$ cat config.mk
export PLATFORM = asap7
export DESIGN_NAME = vsng
export DESIGN_NICKNAME = d
export VERILOG_FILES = /design/src/rtl/vsng.sv
export SDC_FILE = /design/constraint.sdc
export NUM_CORES = 1
export LEC_CHECK = 0
export BUFFER_PORTS_ARGS = -buffer_cell BUFx2_ASAP7_75t_R
export CAP_MARGIN = 10
export CORE_ASPECT_RATIO = 1.1
export CORE_MARGIN = 1.2
export CORE_UTILIZATION = 25
export CORNER = WC
export DETAILED_ROUTE_END_ITERATION = 8
export GPL_ROUTABILITY_DRIVEN = 0
export REMOVE_ABC_BUFFERS = 1
export SYNTH_ARGS = -nofsm -noshare
export SYNTH_HDL_FRONTEND = slang
export SYNTH_SLANG_ARGS = --single-unit
$ cat constraint.sdc
# times in ps, capacitances in fF
create_clock -name clk -period 819 [get_ports clk]
set_clock_uncertainty 20 [all_clocks]
set_input_delay 81.9 -clock clk [delete_from_list [all_inputs] [get_ports clk]]
set_output_delay 81.9 -clock clk [all_outputs]
set_load 2 [all_outputs]
$ cat src/rtl/vsng.sv
// vsng - variable-precision stochastic number generator.
//
// Converts a W-bit unsigned value into a unipolar stochastic bitstream of
// length 2^k. Each bit compares the value against a bit-reversed
// (van der Corput) counter. Every power-of-two prefix of the stream is
// therefore an exact lower-precision encoding, so a consumer may stop
// early and still hold a valid result.
//
// Optional feature macro: VSNG_ONES_CNT_EN adds the `ones` output, which
// counts the transferred 1-bits of the current or most recent stream.
//
// Ports:
//   clk      in   clock, rising edge
//   rst_n    in   synchronous active-low reset
//   start    in   request a new stream (accepted when start && ready)
//   x_in     in   W-bit value, sampled on acceptance
//   len_log  in   log2 of stream length, sampled on acceptance (clamped to W)
//   halt     in   early termination; acts only while a stream runs
//   ready    out  idle, able to accept start
//   Z        out  stream bit, meaningful while z_valid
//   z_valid  out  stream bit presented
//   z_ready  in   consumer accepts the presented bit
//   last     out  presented bit is the final bit of the stream
//   count    out  bits transferred in the current or most recent stream
//   ones     out  (VSNG_ONES_CNT_EN only) 1-bits transferred in that stream
module vsng #(
  parameter int W  = 8,
  parameter int LW = $clog2(W + 1)
) (
  input  logic          clk,
  input  logic          rst_n,
  input  logic          start,
  input  logic [W-1:0]  x_in,
  input  logic [LW-1:0] len_log,
  input  logic          halt,
  output logic          ready,
  output logic          Z,
  output logic          z_valid,
  input  logic          z_ready,
  output logic          last,
`ifdef VSNG_ONES_CNT_EN
  output logic [W:0]    ones,
`endif
  output logic [W:0]    count
);

  typedef enum logic {IDLE, RUN} state_t;

  state_t          state, state_nxt;
  logic [W-1:0]    x_reg;
  logic [LW-1:0]   k_reg;
  logic [W-1:0]    cnt;
  logic [W-1:0]    cnt_rev;
  logic [W:0]      end_cnt;
  logic            cnt_at_end;
  logic            xfer;
  logic            accept;

  function automatic logic [W-1:0] bit_rev(input logic [W-1:0] v);
    logic [W-1:0] r;
    for (int i = 0; i < W; i++) r[i] = v[W-1-i];
    return r;
  endfunction

  function automatic logic [LW-1:0] clamp_len(input logic [LW-1:0] l);
    if (l > LW'(W)) return LW'(W);
    return l;
  endfunction

  assign cnt_rev    = bit_rev(cnt);
  // Index of the final bit, 2^k - 1; one bit wider so k = W still fits.
  assign end_cnt    = ((W+1)'(1) << k_reg) - (W+1)'(1);
  assign cnt_at_end = ({1'b0, cnt} == end_cnt);

  always_comb begin
    state_nxt = state;
    ready     = 1'b0;
    Z         = 1'b0;
    z_valid   = 1'b0;
    last      = 1'b0;
    xfer      = 1'b0;
    accept    = 1'b0;
    case (state)
      IDLE: begin
        ready  = 1'b1;
        accept = start;
        if (start) state_nxt = RUN;
      end
      RUN: begin
        Z       = (cnt_rev < x_reg);
        // Halt withdraws the presented bit in the same cycle.
        z_valid = !halt;
        last    = !halt && cnt_at_end;
        xfer    = z_valid && z_ready;
        if (halt)              state_nxt = IDLE;
        else if (xfer && last) state_nxt = IDLE;
      end
      default: state_nxt = IDLE;
    endcase
  end

  always_ff @(posedge clk) begin
    if (!rst_n) begin
      state <= IDLE;
      x_reg <= '0;
      k_reg <= '0;
      cnt   <= '0;
      count <= '0;
`ifdef VSNG_ONES_CNT_EN
      ones  <= '0;
`endif
    end else begin
      state <= state_nxt;
      if (accept) begin
        x_reg <= x_in;
        k_reg <= clamp_len(len_log);
        cnt   <= '0;
        count <= '0;
`ifdef VSNG_ONES_CNT_EN
        ones  <= '0;
`endif
      end else if (xfer) begin
        // Hold cnt on the final bit so it never wraps at k = W.
        if (!last) cnt <= cnt + W'(1);
        count <= count + (W+1)'(1);
`ifdef VSNG_ONES_CNT_EN
        ones  <= ones + {{W{1'b0}}, Z};
`endif
      end
    end
  end

endmodule

==> flow_metrics.tcl, run 1 <==
set metrics [dict create \
    outcome "complete, no violations" \
    grt_first_pass_wirelength_um 696 \
    numClockSinks 30 \
    power_frac_clock_pct 35.1 \
    p_comb_share_pct 14.8 \
    firstDrtPassIters 3 \
    timing.hold.worst.start "halt" \
    synth.distinct_cells 32 \
    internal-power_uw 54.4 \
    timing.final.crit_period_ps 606 \
    synth_area_um2 24.4 \
    clk_latency_ps 77 \
    async_flop_share_pct 0 \
    maxSlewHeadroom_pct 55.3 \
    tightestPinTransition_ps 143 \
    pwr_density_cell_nw_per_um2 2600 \
    clock_tree_from_tritoncts "done" \
    timing.final.hold_violations 0 \
    die_w_um 11.8 \
    cts_root_buffer "BUFx2_ASAP7_75t_R" \
    site_rows 37 \
    cts_hold_buffers 0 \
    largest_register_ffs 9 \
    power.sequential.fraction_pct 50.0 \
    max-clock-path-buffers 2 \
    cts_resized 0 \
    switchingPower_uw 18.2 \
    dp_hpwl_um 317 \
    rr_worst_depth 8 \
    rrSetupSlack_ps 277 \
    path_cells "AND2x2 > XNOR2x2 > AND4x1 > AND5x2 > AND2x2 > BUFx2" \
    timing.critical_path.arrival_ps 504 \
    floorplan.io_pins 30 \
    route.vias.total 1610 \
    tightest_hold_check_type "input port to flip-flop" \
    synth_top_area_share_pct 35.8 \
    overflow 0 \
    slowest_delay_ps 136 \
    fin_setup_tns_ps 0 \
    timing.hold.worst_path_depth 3 \
    layout_worst_path_cycle_share_pct 74.0 \
    dieHeight_um 12.8 \
    drt_drc_violations_left 0 \
    yosysTopAreaCell "DFFHQNx1_ASAP7_75t_R" \
    synthesis.yosys.warnings 1 \
    cts-buffers-inserted 5 \
    crit_type "flip-flop to output port" \
    clock_pin_slew_of_the_registers_on_the_worst_case_setup_and_hold_paths_ps 50 \
    leakage_nw 344 \
    groute.usage.overall_pct 3.54 \
    synth_top_cells_by_count "DFFHQNx1_ASAP7_75t_R, INVx1_ASAP7_75t_R, BUFx2_ASAP7_75t_R" \
    cp.required_ps 717 \
    routed_wl_um 422 \
    swShare_pct 25.0 \
    maxCapViolations 0 \
    crit_path_top_delay_cell "DFFHQNx1_ASAP7_75t_R" \
    worst-path-max-fanout 10 \
    seq_area_frac_synth_pct 35.8 \
    final_layout_size_suffix_gt1_share_pct 40.5 \
    synth_area_per_cell_um2 0.124 \
    synthMostInstantiatedCell "DFFHQNx1_ASAP7_75t_R" \
    final_net_count 231 \
    finalSetupViolCount 0 \
    crit_end_element "output port" \
    timing.rr.start "state$_SDFF_PN0_" \
    grt_setup_unrepaired "false" \
    first_global_vias 1546 \
    critical_path_buf_inv_count 1 \
    worstSetupStartpointType "flip-flop" \
    cp_top_family "simple AND/OR/NAND/NOR gates" \
    area_delta_synth_final_pct 14.8 \
    slew_violations 0 \
    die_area_um2 151 \
    crit-reg2reg-capture "count[8]$_SDFFE_PP0P_" \
    synth_ff_type "DFFHQNx1_ASAP7_75t_R" \
    initial_utilization_pct 26.2 \
    portBuffers 29 \
    synth.area.top_cells "DFFHQNx1_ASAP7_75t_R, AND3x1_ASAP7_75t_R, NAND2x1_ASAP7_75t_R" \
    wl_per_cell_um 1.46 \
    post_cts.repair.setup_buffers 0 \
    synthCells 197 \
    timing.hold.worst_endpoint "state$_SDFF_PN0_" \
    routed_via_density 5.57 \
    report.power.total_uw 72.9 \
    largest_net_degree_at_the_start_of_global_routing 18 \
    place_ws_ps 287 \
    worst_slack_ps 213 \
    htree_num_levels 2 \
    postSynthRegisterBits 30 \
    vdd.ir_drop.worst_mv 0.614 \
    floorplan_core_area_um2 93.3 \
    cp_common_cell "AND2x2_ASAP7_75t_R" \
    drt_iter0_markers 44 \
    diodes 0 \
    peak_freq_ghz 1.65 \
    drt.antenna.violating_nets 0 \
]
-- power groups by stage --
stage | clock network (mW) | registers (mW) | logic (mW)
floorplan | 0 | 0.0378 | 0.00828
global placement | 0 | 0.0379 | 0.0108
detailed placement | 0 | 0.0379 | 0.0109
CTS | 0.0260 | 0.0365 | 0.0109
global route | 0.0271 | 0.0366 | 0.0114
finish | 0.0256 | 0.0365 | 0.0108
-- area by class of cell --
| type | instances | area, um2 |
|---|---|---|
| Fill cell | 449 | 65.3 |
| Multi-Input combinational cell | 121 | 13.0 |
| Sequential cell | 30 | 8.75 |
| Timing Repair Buffer | 30 | 2.19 |
| Tap cell | 74 | 2.16 |
| Inverter | 26 | 1.14 |
| Clock buffer | 7 | 0.773 |
| Clock inverter | 1 | 0.0729 |
-- worst reg2reg max path: stages, from the launching register on --
cell and delay [ps]:
DFFHQNx1_ASAP7_75t_R 122, NOR2x2_ASAP7_75t_R 29, NAND2x1_ASAP7_75t_R 15, BUFx2_ASAP7_75t_R 50, OR4x1_ASAP7_75t_R 91, OR4x1_ASAP7_75t_R 81
OR3x1_ASAP7_75t_R 60, XNOR2x1_ASAP7_75t_R 24, AND2x4_ASAP7_75t_R 30
-- worst max-delay path by stage --
stage,slack (ps),depth (start not counted),to,start
final,213,6,last,k_reg[2]$_SDFFE_PN0P_
after global routing,195,6,last,k_reg[2]$_SDFFE_PN0P_
after CTS,212,6,last,k_reg[2]$_SDFFE_PN0P_
after detailed placement,287,8,count[8]$_SDFFE_PP0P_,state$_SDFF_PN0_
after global placement,290,8,count[8]$_SDFFE_PP0P_,state$_SDFF_PN0_
after floorplan,295,7,count[8]$_SDFFE_PP0P_,state$_SDFF_PN0_
-- placed cells by master (no fill, tap or decap), drive strengths merged --
cell / synthesis / final
AND2: 11 / 11
AND3: 16 / 16
AND4: 3 / 3
AND5: 3 / 3
AO21: 3 / 3
AO22: 3 / 3
AO31: 1 / 1
AOI211: 1 / 1
BUF: 20 / 37
DFFHQN: 30 / 30
INV: 26 / 27
MAJ: 1 / 1
NAND2: 15 / 15
NOR2: 6 / 6
NOR3: 1 / 1
OA21: 7 / 7
OA211: 9 / 9
OA222: 2 / 2
OA31: 1 / 1
OAI21: 4 / 4
OR2: 10 / 10
OR3: 10 / 10
OR4: 5 / 5
OR5: 2 / 2
XNOR2: 7 / 7
-- logic make-up after synthesis --
kind of cell	after synthesis	synth area share [%]
XOR/XNOR	7	4.77
AND/OR/NAND/NOR	82	32.0
AO/OA/AOI/OAI	31	15.8
buffers and inverters	46	11.1
adder cells (fa/ha/maj)	1	0.537
flip-flops	30	35.8
-- routing by layer --
layer	track usage, %	wire [um]	up-vias
M2	7.96	183	850
M3	6.16	183	59
M6	0	0	0
M4	1.90	34	18
M7	0	0	-
M5	1.49	20	0
M1	-	-	683
-- through the flow --
step | hold slack, ps | cell area (um2) | util, % | std cells
after floorplan | 66.9 | 22.9 | - | 177
after global placement | 83.4 | 27.2 | 29.2 | 281
after detailed placement | 82.9 | 27.2 | 29.2 | 281
after CTS | 28.4 | 28.1 | 30.1 | 289
after global routing | 27.2 | 28.1 | 30.1 | 289
final | 27.6 | 28.1 | 30.1 | 289
No activity file was read; power rests on OpenSTA's default activity.
==> run 2, diff against run 1 <==
Clock period 819 ps to 520 ps, I/O delays scaled along.
==> flow_metrics.tcl, run 2 (synthesis gave the netlist of run 1 again) <==
set metrics [dict create \
    numClockSinks 30 \
    largest_net_degree_at_the_start_of_global_routing 18 \
    crit_type "flip-flop to output port" \
    vdd.ir_drop.worst_mv 0.963 \
    dp_hpwl_um 333 \
    timing.rr.start "k_reg[2]$_SDFFE_PN0P_" \
    floorplan_core_area_um2 93.3 \
    initial_utilization_pct 26.2 \
    groute.usage.overall_pct 3.71 \
    first_global_vias 1668 \
    firstDrtPassIters 4 \
    htree_num_levels 2 \
    finalSetupViolCount 0 \
    worstSetupStartpointType "flip-flop" \
    grt_util_m3_pct 6.59 \
    crit_path_top_delay_cell "DFFHQNx2_ASAP7_75t_R" \
    max-clock-path-buffers 2 \
    leakage_nw 393 \
    grt_setup_unrepaired "true" \
    rrSetupSlack_ps 10 \
    drt.antenna.violating_nets 0 \
    wl_per_cell_um 1.49 \
    area_delta_synth_final_pct 24.3 \
    slew_violations 0 \
    peak_freq_ghz 1.95 \
    tightestPinTransition_ps 110 \
    tightest_hold_check_type "input port to flip-flop" \
    drt_iter0_markers 52 \
    clock_pin_slew_of_the_registers_on_the_worst_case_setup_and_hold_paths_ps 52 \
    report.power.total_uw 111 \
    final_layout_size_suffix_gt1_share_pct 48.5 \
    cp_common_cell "BUFx6f_ASAP7_75t_R" \
    holdWs_ps 3.99 \
    timing.hold.worst_path_depth 3 \
    stdcell_area_um2 30.4 \
    portBuffers 29 \
    largest_register_ffs 9 \
    cp.required_ps 448 \
    maxSlewHeadroom_pct 65.8 \
    die_w_um 11.8 \
    globalRoutem2Util_pct 8.72 \
    layout_worst_path_cycle_share_pct 98.6 \
    die_area_um2 151 \
    timing.hold.worst_endpoint "state$_SDFF_PN0_" \
    overflow 0 \
    diodes 0 \
    routed_via_density 5.57 \
    slowest_delay_ps 106 \
    path_cells "BUFx6f > NOR2x1 > AND5x1 > OR3x1 > AND5x2 > AND2x2 > BUFx6f" \
    maxCapViolations 0 \
    dieHeight_um 12.8 \
    outcome "complete, no violations" \
    clock_tree_from_tritoncts "done" \
    timing.critical_path.arrival_ps 441 \
    grt.busiest_layer "M2" \
    floorplan.io_pins 30 \
    cts-buffers-inserted 5 \
    final_cell_mix "BUFx2_ASAP7_75t_R, DFFHQNx1_ASAP7_75t_R, INVx1_ASAP7_75t_R" \
    timing.final.crit_period_ps 513 \
    route.vias.total 1755 \
    use_m4_pct 1.71 \
    drt_drc_violations_left 0 \
    cts_root_buffer "BUFx2_ASAP7_75t_R" \
    final_net_count 257 \
    crit_end_element "output port" \
    placed_instance_area_um2 27.9 \
    mostFrequentLayoutCell "BUFx2_ASAP7_75t_R" \
    crit-reg2reg-capture "cnt[1]$_SDFFE_PP0P_" \
    routed_wl_um 469 \
    site_rows 37 \
    rr_worst_depth 10 \
    clk_latency_ps 77 \
    worst-path-max-fanout 8 \
    grt_first_pass_wirelength_um 729 \
    pwr_density_cell_nw_per_um2 3670 \
    timing.hold.worst.start "z_ready" \
    timing.final.hold_violations 0 \
]
==> run 2: critical path: cells and delay by family, from the launching register on <==
| kind | cells | cell delay [ps] |
|---|---|---|
| buffers and inverters | 2 | 65 |
| and+or+nand+nor | 5 | 191 |
| DFF | 1 | 106 |
==> run 2: layout make-up <==
type                       instances  area [um2]
clock buffer                       6       0.481
clock inverter                     2       0.146
fill                             447        63.0
inverter                          26        1.14
multi-input combinational        121        13.1
sequential                        30        8.79
tap                               74        2.16
timing repair buffer              56        4.55
==> run 2: per-stage QoR <==
stage	instances	setup TNS [ps]	setup WS (ps)	utilization, %
floorplan	177	-4.04	-4.04	-
global placement	290	0	18.6	29.9
detailed placement	290	0	15.5	29.9
CTS	310	0	1.66	31.7
global route	315	-9.22	-6.37	32.5
finish	315	0	7.39	32.5
==> run 2: power breakdown <==
group	internal (mW)	switching, mW	leakage, nW	total [mW]
registers	0.0556	0.00103	80.1	0.0567
clock network	0.0117	0.0204	8.72	0.0321
logic	0.0128	0.00950	304	0.0226
==> run 2: how the worst max path moves through the flow <==
stage / start / end / slack, ps / cells after the start
after floorplan: state$_SDFF_PN0_ / count[8]$_SDFFE_PP0P_ / -4 / 7
after global placement: k_reg[2]$_SDFFE_PN0P_ / cnt[7]$_SDFFE_PP0P_ / 19 / 7
after detailed placement: k_reg[2]$_SDFFE_PN0P_ / cnt[7]$_SDFFE_PP0P_ / 15 / 7
after CTS: k_reg[2]$_SDFFE_PN0P_ / cnt[1]$_SDFFE_PP0P_ / 2 / 10
after global routing: k_reg[2]$_SDFFE_PN0P_ / last / -6 / 7
final: k_reg[2]$_SDFFE_PN0P_ / last / 7 / 7
==> run 2: timing repair <==
action	4_1_cts	5_1_grt
setup endpoints to repair	2	4
resized for setup	4	11
pin swaps	2	14
hold buffers	2	2
endpoints found under the hold margin	3	2
setup buffers	10	3
==> run 2: per-layer routing <==
metal | share of wire [%] | routed length [um] | vias to the layer above
M1 | - | - | 736
M2 | 44 | 205 | 930
M3 | 44 | 207 | 70
M4 | 7.9 | 37 | 19
M5 | 4.1 | 19 | 0
M6 | 0 | 0 | 0
M7 | 0 | 0 | -
==> run 3, diff against run 2 <==
Settings changed: CORE_MARGIN 1.2 to 2.5, HOLD_SLACK_MARGIN from default to 5.0.
==> flow_metrics.tcl, run 3 (synthesis gave the netlist of run 1 again) <==
set metrics [dict create \
    routed_wl_um 485 \
    die_area_um2 222 \
    clk_latency_ps 78 \
    layout_worst_path_cycle_share_pct 99.1 \
    largest_net_degree_at_the_start_of_global_routing 18 \
    tightestPinTransition_ps 105 \
    initial_utilization_pct 26.2 \
    slew_violations 0 \
    numClockSinks 30 \
    maxSlewHeadroom_pct 67.1 \
    fillerInstances 428 \
    final_layout_size_suffix_gt1_share_pct 48.5 \
    site_rows 37 \
    timing.final.hold_violations 0 \
    floorplan_core_area_um2 93.3 \
    clock_pin_slew_of_the_registers_on_the_worst_case_setup_and_hold_paths_ps 51 \
    cts_root_buffer "BUFx2_ASAP7_75t_R" \
    portBuffers 29 \
    grt_first_pass_wirelength_um 748 \
    drt_iter0_markers 69 \
    final_net_count 257 \
    dieHeight_um 15.4 \
    crit_end_element "output port" \
    crit_type "flip-flop to output port" \
    groute.usage.overall_pct 2.65 \
    first_global_vias 1573 \
    final_cell_mix "BUFx2_ASAP7_75t_R, DFFHQNx1_ASAP7_75t_R, INVx1_ASAP7_75t_R" \
    route.vias.total 1726 \
    area_delta_synth_final_pct 25.5 \
    placed_instance_area_um2 27.9 \
    clock_tree_from_tritoncts "done" \
    place_ws_ps 11.3 \
    grt_setup_unrepaired "true" \
    die_w_um 14.4 \
    vdd.ir_drop.worst_mv 1.32 \
    timing.critical_path.arrival_ps 444 \
    slowest_delay_ps 112 \
    rr_worst_depth 9 \
    routed_via_density 5.48 \
    worstSetupStartpointType "flip-flop" \
    overflow 0 \
    worst_slack_ps 4.50 \
    maxCapViolations 0 \
    cp_top_family "simple AND/OR/NAND/NOR gates" \
    drt.antenna.violating_nets 0 \
    leakage_nw 403 \
    cp_num_cells 7 \
    max-clock-path-buffers 2 \
    critical_path_buf_inv_count 2 \
    outcome "complete, no violations" \
    tightest_hold_check_type "input port to flip-flop" \
    largest_register_ffs 9 \
    peak_freq_ghz 1.94 \
    wl_per_cell_um 1.54 \
    floorplan.io_pins 30 \
    dp_hpwl_um 368 \
    timing.final.crit_period_ps 516 \
    mostFrequentLayoutCell "BUFx2_ASAP7_75t_R" \
    drt_drc_violations_left 0 \
    timing.hold.worst_path_depth 4 \
    htree_num_levels 2 \
    fin_setup_tns_ps 0 \
    stdcell_area_um2 30.7 \
    diodes 0 \
    worst-path-max-fanout 4 \
    firstDrtPassIters 3 \
    pwr_density_cell_nw_per_um2 4220 \
    path_cells "BUFx6f > NOR2x2 > AND5x1 > OR3x1 > AND5x2 > AND2x2 > BUFx6f" \
    crit_path_top_delay_cell "DFFHQNx2_ASAP7_75t_R" \
    cts-buffers-inserted 5 \
    finalSetupViolCount 0 \
    cp_common_cell "BUFx6f_ASAP7_75t_R" \
    cp.required_ps 448 \
]
==> run 3: what timing repair did <==
item,4_1_cts,5_1_grt
pin swaps,4,5
endpoints found under the hold margin,4,0
endpoints found under the setup margin,2,3
gates cloned,0,0
hold buffers,7,0
setup buffers,6,4
gates resized for setup,5,4
==> run 3: layer usage <==
layer  GRT usage (%)  vias up  routed length, um
M1                 -      738                  -
M2              5.77      905                210
M3              4.50       66                206
M4              1.74       17                 48
M5              1.06        0                 20
M6                 0        0                  0
M7                 0        -                  0
==> run 3: through the flow <==
stage / hold WS, ps / instances / total power [mW] / util (%)
floorplan: 37.0 / 177 / 0.0725 / -
global placement: 82.3 / 290 / 0.0772 / 29.9
detailed placement: 82.4 / 290 / 0.0772 / 29.9
CTS: 16.6 / 311 / 0.130 / 32.3
global route: 16.7 / 315 / 0.133 / 32.9
finish: 18.4 / 315 / 0.129 / 32.9
==> run 3: path summary, 6_finish.rpt <==
| path | startpoint | to | slack (ps) |
|---|---|---|---|
| worst max register to register | k_reg[2]$_SDFFE_PN0P_ | cnt[3]$_SDFFE_PP0P_ | 7 |
| worst min register to register | count[5]$_SDFFE_PP0P_ | count[5]$_SDFFE_PP0P_ | 83 |
| worst min-delay path | len_log[3] | k_reg[1]$_SDFFE_PN0P_ | 18 |
| worst max-delay path | k_reg[2]$_SDFFE_PN0P_ | last | 4 |
==> run 3: area by class of cell <==
cell class,instances,area (um2),share of cell area (%)
sequential,30,8.79,28.7
clock buffer,8,1.12,3.66
inverter,26,1.14,3.71
multi-input combinational,121,13.0,42.5
tap,74,2.16,7.03
timing repair buffer,56,4.43,14.4
==> run 3: report_power, final <==
part,internal (mW),switching [mW]
Combinational,0.0117,0.00900
Clock,0.0317,0.0199
Sequential,0.0556,0.00102
==> run 3: tightest hold or removal path, stage by stage <==
cell	delay, ps
BUFx2_ASAP7_75t_R	19
INVx1_ASAP7_75t_R	16
AND3x1_ASAP7_75t_R	25
OA21x2_ASAP7_75t_R	35
